### config.mk
export PLATFORM = asap7
export DESIGN_NAME = uart_seq_trig_rx
export DESIGN_NICKNAME = d
export VERILOG_FILES = /design/src/rtl/uart_seq_trig_rx.sv
export SDC_FILE = /design/constraint.sdc
export NUM_CORES = 1
export LEC_CHECK = 0
export BUFFER_PORTS_ARGS = -buffer_cell BUFx4_ASAP7_75t_R
export CORE_MARGIN = 0.75
export CORE_UTILIZATION = 40
export CORNER = BC
export DETAILED_ROUTE_END_ITERATION = 10
export SLEW_MARGIN = 0
export SYNTH_ARGS = -nofsm -noshare
export SYNTH_HDL_FRONTEND = slang
export SYNTH_SLANG_ARGS = --single-unit
### constraint.sdc
# times in ps, capacitances in fF
create_clock -name clk -period 230 [get_ports clk]
set_input_delay 11.5 -clock clk [delete_from_list [all_inputs] [get_ports clk]]
set_output_delay 11.5 -clock clk [all_outputs]
set_load 3 [all_outputs]
### src/rtl/uart_seq_trig_rx.sv
// UART receive trigger: deserialises RX at a runtime baud divisor with optional parity,
// keeps a sliding window of the last SEQ_LEN good bytes and pulses UARTtrig on a masked match.
module uart_seq_trig_rx #(
  parameter int DATA_BITS = 8,
  parameter int SEQ_LEN   = 2,
  parameter int BAUD_W    = 16
) (
  input  logic                           clk,
  input  logic                           rst_n,
  input  logic                           RX,
  input  logic [BAUD_W-1:0]              baud_cnt,
  input  logic [SEQ_LEN*DATA_BITS-1:0]   match,
  input  logic [SEQ_LEN*DATA_BITS-1:0]   mask,
  input  logic                           parity_en,
  input  logic                           parity_odd,
  output logic [DATA_BITS-1:0]           rx_data,
  output logic                           rx_rdy,
  output logic                           frame_err,
  output logic                           parity_err,
  output logic                           UARTtrig
);

  localparam int WIN_W = SEQ_LEN * DATA_BITS;
  localparam int VW    = $clog2(SEQ_LEN + 1);
  localparam int BW    = $clog2(DATA_BITS);
  localparam logic [VW-1:0] VALID_FULL = VW'(SEQ_LEN);
  localparam logic [BW-1:0] LAST_BIT   = BW'(DATA_BITS - 1);

  typedef enum logic [2:0] {
    S_IDLE,
    S_START,
    S_DATA,
    S_PARITY,
    S_STOP
  } state_t;

  state_t               state, state_n;
  logic                 rx_s1, rx_s2, rx_d;
  logic                 rx_fall;
  logic [BAUD_W-1:0]    cnt;
  logic                 tick;
  logic [BW-1:0]        bit_idx;
  logic [DATA_BITS-1:0] shreg;
  logic                 par_bad;
  logic [WIN_W-1:0]     win, win_next;
  logic [VW-1:0]        valid, valid_next;
  logic                 hit;

  // Synchroniser and edge-detect flops reset to the idle-high line level.
  always_ff @(posedge clk or negedge rst_n) begin
    if (!rst_n) begin
      rx_s1 <= 1'b1;
      rx_s2 <= 1'b1;
      rx_d  <= 1'b1;
    end else begin
      // NOTE: non-blocking assignments let every flop sample the pre-edge value; blocking here would collapse the chain.
      rx_s1 <= RX;
      rx_s2 <= rx_s1;
      rx_d  <= rx_s2;
    end
  end

  assign rx_fall = rx_d & ~rx_s2;
  assign tick    = (cnt == '0);

  always_ff @(posedge clk or negedge rst_n) begin
    if (!rst_n) state <= S_IDLE;
    else        state <= state_n;
  end

  always_comb begin
    // NOTE: assigning the default first keeps every path driven, so no latch is inferred.
    state_n = state;
    case (state)
      S_IDLE:   if (rx_fall) state_n = S_START;
      S_START:  if (tick) state_n = rx_s2 ? S_IDLE : S_DATA;
      S_DATA:   if (tick && bit_idx == LAST_BIT) state_n = parity_en ? S_PARITY : S_STOP;
      S_PARITY: if (tick) state_n = S_STOP;
      S_STOP:   if (tick) state_n = S_IDLE;
      default:  state_n = S_IDLE;
    endcase
  end

  // Window as it would look once the byte now in the shifter is accepted.
  always_comb begin
    win_next   = (win << DATA_BITS) | WIN_W'(shreg);
    valid_next = (valid == VALID_FULL) ? valid : valid + VW'(1);
    hit        = (((win_next ^ match) & ~mask) == '0) && (valid_next == VALID_FULL);
  end

  always_ff @(posedge clk or negedge rst_n) begin
    if (!rst_n) begin
      cnt        <= '0;
      bit_idx    <= '0;
      shreg      <= '0;
      par_bad    <= 1'b0;
      // NOTE: the window is a handful of flops, not a RAM, so it is reset to give a defined empty history.
      win        <= '0;
      valid      <= '0;
      rx_data    <= '0;
      rx_rdy     <= 1'b0;
      frame_err  <= 1'b0;
      parity_err <= 1'b0;
      UARTtrig   <= 1'b0;
    end else begin
      rx_rdy     <= 1'b0;
      frame_err  <= 1'b0;
      parity_err <= 1'b0;
      UARTtrig   <= 1'b0;
      if (state == S_IDLE) begin
        if (rx_fall) begin
          cnt     <= baud_cnt >> 1;
          par_bad <= 1'b0;
        end
      end else if (!tick) begin
        cnt <= cnt - BAUD_W'(1);
      end else begin
        cnt <= baud_cnt;
        case (state)
          S_START:  bit_idx <= '0;
          S_DATA: begin
            shreg   <= {rx_s2, shreg[DATA_BITS-1:1]};
            bit_idx <= bit_idx + BW'(1);
          end
          S_PARITY: par_bad <= (((^shreg) ^ rx_s2) != parity_odd);
          S_STOP: begin
            if (!rx_s2) begin
              frame_err <= 1'b1;
              valid     <= '0;
            end else if (par_bad) begin
              parity_err <= 1'b1;
              valid      <= '0;
            end else begin
              rx_data  <= shreg;
              rx_rdy   <= 1'b1;
              win      <= win_next;
              valid    <= valid_next;
              UARTtrig <= hit;
            end
          end
          default: ;
        endcase
      end
    end
  end

endmodule

==> results.ini, run 1 <==
[die]
ios = 65
placementRows = 38
initial_core_util = 0.4139
die_x_um = 12.07
die_area_um2 = 145.8
fp.coreArea_um2 = 108.0
die_h_um = 12.07

[yosys]
synth_area_leader_cell = DFFASRHQNx1
yosys-top-cells-area = DFFASRHQNx1 41%, XOR2x2 6.5%, XNOR2x2 5.7%
synth_async_sr_flop_share = 1.000
yosys_most_used_dff = DFFASRHQNx1
synthAdderAreaFrac = 0
synthCells = 303
ys_types = 33
synth-compound-area-share = 0.2087
synth_comb_area_leader = compound AO/OA/AOI/OAI gates
ys_seq_elements = 48
syn_avg_cell_area_um2 = 0.1476
syn_area_um2 = 44.72
yosysWarnings = 1
yosys.area_share.simple = 0.1992
yosys.area_share.xor_xnor = 0.1219
ys_seq_area_frac = 0.4069
yosysTopAreaCellShare = 0.4069

[routing]
wl_per_cell_um = 1.724
drt_wl_total_um = 931
drt.antenna.violating_nets = 0
drt-initial-drc-count = 74
dr.pass1.iters = 5
drc = 0
via_count = 3417
via_per_inst = 6.328

[pwr]
leakage_nw = 32.96
swShare = 0.3582
seq_power_share = 0.341
power.switching_w = 0.0004157
power_frac_comb = 0.508
powerDensity_nw_per_um2 = 19530
ir_worst_vdd_uv = 10340
p_int_w = 0.0007448
clockPowerShare = 0.151

[setup_path]
cp.required_ps = 261
path_class = reg -> reg
cp-end-kind = flip-flop
path_max_fanout = 5
critPathLaunchType = flip-flop
reg2regPathDepth = 5
crit_arrival_ps = 247

[placed_design]
gp_congestion = 0.5424
dp.final_hpwl_um = 685.2
placed_area_um2 = 55.68
port_buffers = 64

[cells_and_area]
most-common-layout-cells = 64 x BUFx4, 48 x DFFASRHQNx1, 48 x TIEHIx1
final_util = 0.5501
num-nets-final = 516
area_growth_pct = 32.90
layout_commonest_cell = BUFx4
n_antenna_cell = 0
drive_gt1_frac = 0.5086
fin_area_um2 = 59.43
fillers = 591

[run_status]
outcome = completed

[sta]
hold_violations = 0
fin_crit_sh = 0.9416
clock.fmax_mhz = 4618
setup_violations = 0
fin_crit_ps = 216.6
tightestPinTransition_ps = 157.0
grt_setup_unrepaired = no
tns_ps = 0
slew_headroom = 0.5095
holdWs_ps = 4.576
finalClockSkew_ps = 4.184
slew_violations = 0

[grt]
grt_max_degree = 46
grt_pass1_wl_mm = 1.533
track_usage = 0.08131
grt_pass1_vias = 3317
overflow = 0

[clocking]
root_buffer = BUFx2
clkTransAtPathRegs_ps = 34
cts_resized = 0
clk_latency_ps = 44
cts-htree-levels = 2
cts_buffers = 5
cts_tree = built
cts_buffer_depth = 2
cts_sinks = 48

[worst_hold_path]
hp-class = in -> reg
min_path_cells = 4

[flow_run]
drv_cap = 0

-- per-stage QoR --
stage / setup WS [ps] / power (W) / cells
6_report: 13.44 / 0.001161 / 540
4_1_cts: 14.05 / 0.001160 / 536
5_1_grt: 6.546 / 0.001202 / 540
2_1_floorplan: 17.88 / 0.0008682 / 350
3_5_place_dp: 20.32 / 0.0009719 / 491
3_3_place_gp: 23.22 / 0.0009718 / 491
-- critical path: stages (launching register included) --
cell,delay (ps)
DFFASRHQNx1,55
AND4x1,37
AND4x2,38
AND3x4,26
AND3x4,22
AND4x2,24
-- routing by layer --
layer / part of all wire / vias to the layer above / GRT usage / wire length (um)
M6: 0 / 0 / 0 / 0
M4: 0.087 / 54 / 0.02486 / 81
M7: 0 / - / 0 / 0
M2: 0.39 / 1843 / 0.1945 / 367
M1: - / 1321 / - / -
M5: 0.042 / 0 / 0.02546 / 39
M3: 0.48 / 199 / 0.1556 / 443
-- layout make-up --
type | count | area, um2 | share of cell area
Sequential cell | 48 | 18.20 | 0.3062
Clock inverter | 2 | 0.1604 | 0.002699
Inverter | 40 | 1.750 | 0.02944
Clock buffer | 6 | 0.5978 | 0.01006
Tap cell | 76 | 2.216 | 0.03729
Timing Repair Buffer | 118 | 10.72 | 0.1803
Tie cell | 48 | 2.100 | 0.03533
Multi-Input combinational cell | 202 | 23.69 | 0.3987
-- power groups by stage --
stage / Clock (W) / Combinational (W) / Sequential (W)
finish: 0.000175 / 0.000589 / 0.000396
global route: 0.000190 / 0.000611 / 0.000401
CTS: 0.000179 / 0.000585 / 0.000396
detailed placement: 0 / 0.000568 / 0.000404
global placement: 0 / 0.000567 / 0.000405
floorplan: 0 / 0.000471 / 0.000397
-- cell usage after synthesis, types with 2 or more instances --
| cell | n |
|---|---|
| OR3x1 | 6 |
| BUFx2 | 9 |
| AO21x1 | 6 |
| NAND2x1 | 13 |
| OA22x2 | 6 |
| OR2x2 | 6 |
| AND2x2 | 18 |
| DFFASRHQNx1 | 48 |
| AO221x2 | 4 |
| AND3x1 | 19 |
| AND3x4 | 3 |
| XNOR2x2 | 16 |
| AOI21x1 | 14 |
| AND4x1 | 10 |
| OA21x2 | 16 |
| AO221x1 | 10 |
| INVx1 | 40 |
| OAI21x1 | 2 |
| AND4x2 | 2 |
| OA211x2 | 17 |
| BUFx6f | 2 |
| NOR2x1 | 8 |
| XOR2x2 | 18 |
-- registers in the layout, summed over array words and instances, names as in the netlist --
signal and flops:
cnt 16, rx_data 8, shreg 8, bit_idx 3
state 3, valid 2, UARTtrig 1, frame_err 1
par_bad 1, parity_err 1, rx_d 1, rx_rdy 1
rx_s1 1, rx_s2 1
-- kinds of logic (layout without fill, tap and decap cells) --
group	after synthesis	after routing
simple gates	91	91
compound gates	77	77
buf+inv	52	166
flops	48	48
xor+xnor	34	34
other cells	1	48
-- repair_timing --
action,in CTS,in global routing
setup buffers,0,0
hold buffers,37,4
endpoints found under the hold margin,67,2
-- path summary, 6_finish.rpt --
kind	startpoint	slack (ps)	to
max in group asynchronous	rst_n	151	cnt[2]$_DFFE_PN0P_
setup / recovery	cnt[7]$_DFFE_PN0P_	13	UARTtrig$_DFF_PN0_
setup reg to reg	cnt[7]$_DFFE_PN0P_	13	UARTtrig$_DFF_PN0_
hold / removal	baud_cnt[15]	5	cnt[15]$_DFFE_PN0P_
hold reg to reg	rx_s1$_DFF_PN1_	33	rx_s2$_DFF_PN1_
min in group asynchronous	rst_n	10	rx_s2$_DFF_PN1_
No activity file was read; power rests on OpenSTA's default activity.
==> run 2, diff against run 1 <==
- REMOVE_ABC_BUFFERS: unset -> 1
==> run 2 against run 1 <==
Wire length down 3.9%. Hold slack worse by 0.28 ps. Clock-buffer cell count down 1. Largest power group unchanged.
==> results.ini, run 2 (synthesis gave the netlist of run 1 again) <==
[clocking]
clk_latency_ps = 44  ; about the same
ctsHoldBuffers = 34  ; -8.1%
post-cts-setup-buffer-count = 0  ; unchanged
cts_tree = built
root_buffer = BUFx2
cts_sinks = 48  ; unchanged
cts-htree-levels = 2  ; unchanged
cts_buffer_depth = 2  ; unchanged
cts_buffers = 5  ; unchanged
clkTransAtPathRegs_ps = 35  ; about the same
cts_resized = 0  ; unchanged

[cells_and_area]
layout_commonest_cell = BUFx4
largest-register = cnt
largest_reg_flops = 16  ; unchanged
area_growth_pct = 31.30
finalNonFillerCells = 533  ; -1.3%
drive_gt1_frac = 0.5011  ; -0.007527
n_antenna_cell = 0  ; unchanged
most-common-layout-cells = 64 x BUFx4, 48 x DFFASRHQNx1, 48 x TIEHIx1
reg.largest.list = cnt (16), rx_data (8), shreg (8)
num-nets-final = 510  ; -1.2%

[placed_design]
port_buffers = 64  ; unchanged
dp.final_hpwl_um = 664.1  ; -3.1%
dp.cells = 489  ; -0.41%
gp_congestion = 0.5722  ; +5.5%

[sta]
hold_violations = 0  ; unchanged
tns_ps = 0  ; unchanged
fin_crit_sh = 0.9639  ; +0.02233
fin_crit_ps = 221.7  ; +5.136 ps
slew_headroom = 0.5250  ; +0.01546
grt_setup_unrepaired = no
slew_violations = 0  ; unchanged
setup_violations = 0  ; unchanged
clock.fmax_mhz = 4511  ; -2.3%
tightestPinTransition_ps = 152.0  ; -4.948 ps
finalClockSkew_ps = 6.163  ; +1.979 ps

[pwr]
ir_worst_vdd_uv = 11730  ; +13%
powerDensity_nw_per_um2 = 18890  ; -3.3%
power_frac_comb = 0.513  ; +0.005
power.switching_w = 0.0004010  ; -3.5%
swShare = 0.3617  ; +0.003466
seq_power_share = 0.364  ; +0.023
clockPowerShare = 0.123  ; -0.028
p_int_w = 0.0007079  ; -5.0%
leakage_nw = 32.41  ; -1.7%

[grt]
grt_pass1_vias = 3356  ; +1.2%
grt_pass1_wl_mm = 1.499  ; -2.2%
overflow = 0  ; unchanged
grt_max_degree = 46  ; unchanged
track_usage = 0.07789  ; -0.003418

[setup_path]
slowest_delay_ps = 56  ; about the same
crit_arrival_ps = 250  ; +2 ps
startpoint = cnt[7]$_DFFE_PN0P_
path_max_fanout = 5  ; unchanged
path_class = reg -> reg
cp-end-kind = flip-flop
cp_cell_sequence = AND4x1 > AND4x2 > AND3x4 > AND3x4 > AND4x2
cp_slowest_cell = DFFASRHQNx1
r2r_start = cnt[7]$_DFFE_PN0P_
critPathLaunchType = flip-flop
cp.required_ps = 258  ; -3 ps

[routing]
dr_wl_m4_um = 63  ; -22%
wl_m3_um = 432  ; -2.5%
dr.pass1.iters = 4  ; -1
via_count = 3347  ; -2.0%
drt.antenna.violating_nets = 0  ; unchanged
m2_length_um = 351  ; -4.4%
drt_wl_total_um = 895  ; -3.9%
via_per_inst = 6.280  ; -0.76%
wl_per_cell_um = 1.679  ; -2.6%
drc = 0  ; unchanged
drt-initial-drc-count = 92  ; +24%

[die]
die_area_um2 = 145.8  ; unchanged
placementRows = 38  ; unchanged
initial_core_util = 0.4139  ; unchanged
die_x_um = 12.07  ; unchanged
fp.coreArea_um2 = 108.0  ; unchanged
ios = 65  ; unchanged
die_h_um = 12.07  ; unchanged

[flow_run]
drv_cap = 0  ; unchanged

[run_status]
outcome = completed

[worst_hold_path]
min_from = baud_cnt[14]
hp-class = in -> reg

-- run 2: cell count changes in the layout (fill, tap and decap cells not counted) --
| cell | previous run | this run |
|---|---|---|
| BUFx2 | 46 | 42 |
| BUFx3 | 12 | 10 |
| BUFx12 | 1 | 0 |
| INVx3 | 1 | 2 |
| INVx4 | 1 | 0 |
-- run 2: path summary, 6_finish.rpt --
path / to / slack, ps / depth (start not counted)
max: UARTtrig$_DFF_PN0_ / 8 / 5
min reg2reg: rx_s2$_DFF_PN1_ / 33 / 1
max in group asynchronous: rx_data[3]$_DFFE_PN0P_ / 152 / 5
min in group asynchronous: rx_s1$_DFF_PN1_ / 11 / 5
max reg2reg: UARTtrig$_DFF_PN0_ / 8 / 5
min: cnt[13]$_DFFE_PN0P_ / 4 / 3
-- run 2: worst max-delay path: cells and delay by family (launching register included) --
kind / cells / cell delay (ps)
and+or+nand+nor: 5 / 148
DFF: 1 / 56
-- run 2: stage by stage --
step	hold slack [ps]	setup WS [ps]	area (um2)	util	power (W)
global route	0.8388	4.143	58.71	0.5435	0.001153
detailed placement	17.80	19.10	55.51	0.5138	0.0009585
CTS	0.5353	10.53	58.50	0.5414	0.001114
finish	4.295	8.300	58.71	0.5435	0.001109
global placement	17.77	20.92	55.51	0.5138	0.0009557
floorplan	-14.29	9.632	45.74	-	0.0008512
-- run 2: power by group through the flow --
stage / Sequential (W) / Clock [W] / Combinational, W
6_report: 0.000403 / 0.000137 / 0.000569
5_1_grt: 0.000410 / 0.000150 / 0.000592
4_1_cts: 0.000404 / 0.000143 / 0.000567
3_5_place_dp: 0.000411 / 0 / 0.000547
3_3_place_gp: 0.000411 / 0 / 0.000545
2_1_floorplan: 0.000412 / 0 / 0.000439
-- run 2: cell type report --
| class | count | area, um2 |
|---|---|---|
| Timing Repair Buffer | 112 | 10.25 |
| Tie cell | 48 | 2.100 |
| Tap cell | 76 | 2.216 |
| Clock inverter | 2 | 0.1458 |
| Fill cell | 610 | 49.32 |
| Sequential cell | 48 | 18.20 |
| Clock buffer | 5 | 0.3645 |
| Inverter | 40 | 1.750 |
| Multi-Input combinational cell | 202 | 23.69 |
-- run 2: routing by layer --
layer | up-vias | GRT usage | share of wire
M7 | - | 0 | 0
M6 | 0 | 0 | 0
M5 | 0 | 0.03134 | 0.054
M4 | 58 | 0.01946 | 0.070
M3 | 165 | 0.1545 | 0.48
M2 | 1816 | 0.1773 | 0.39
M1 | 1308 | - | -
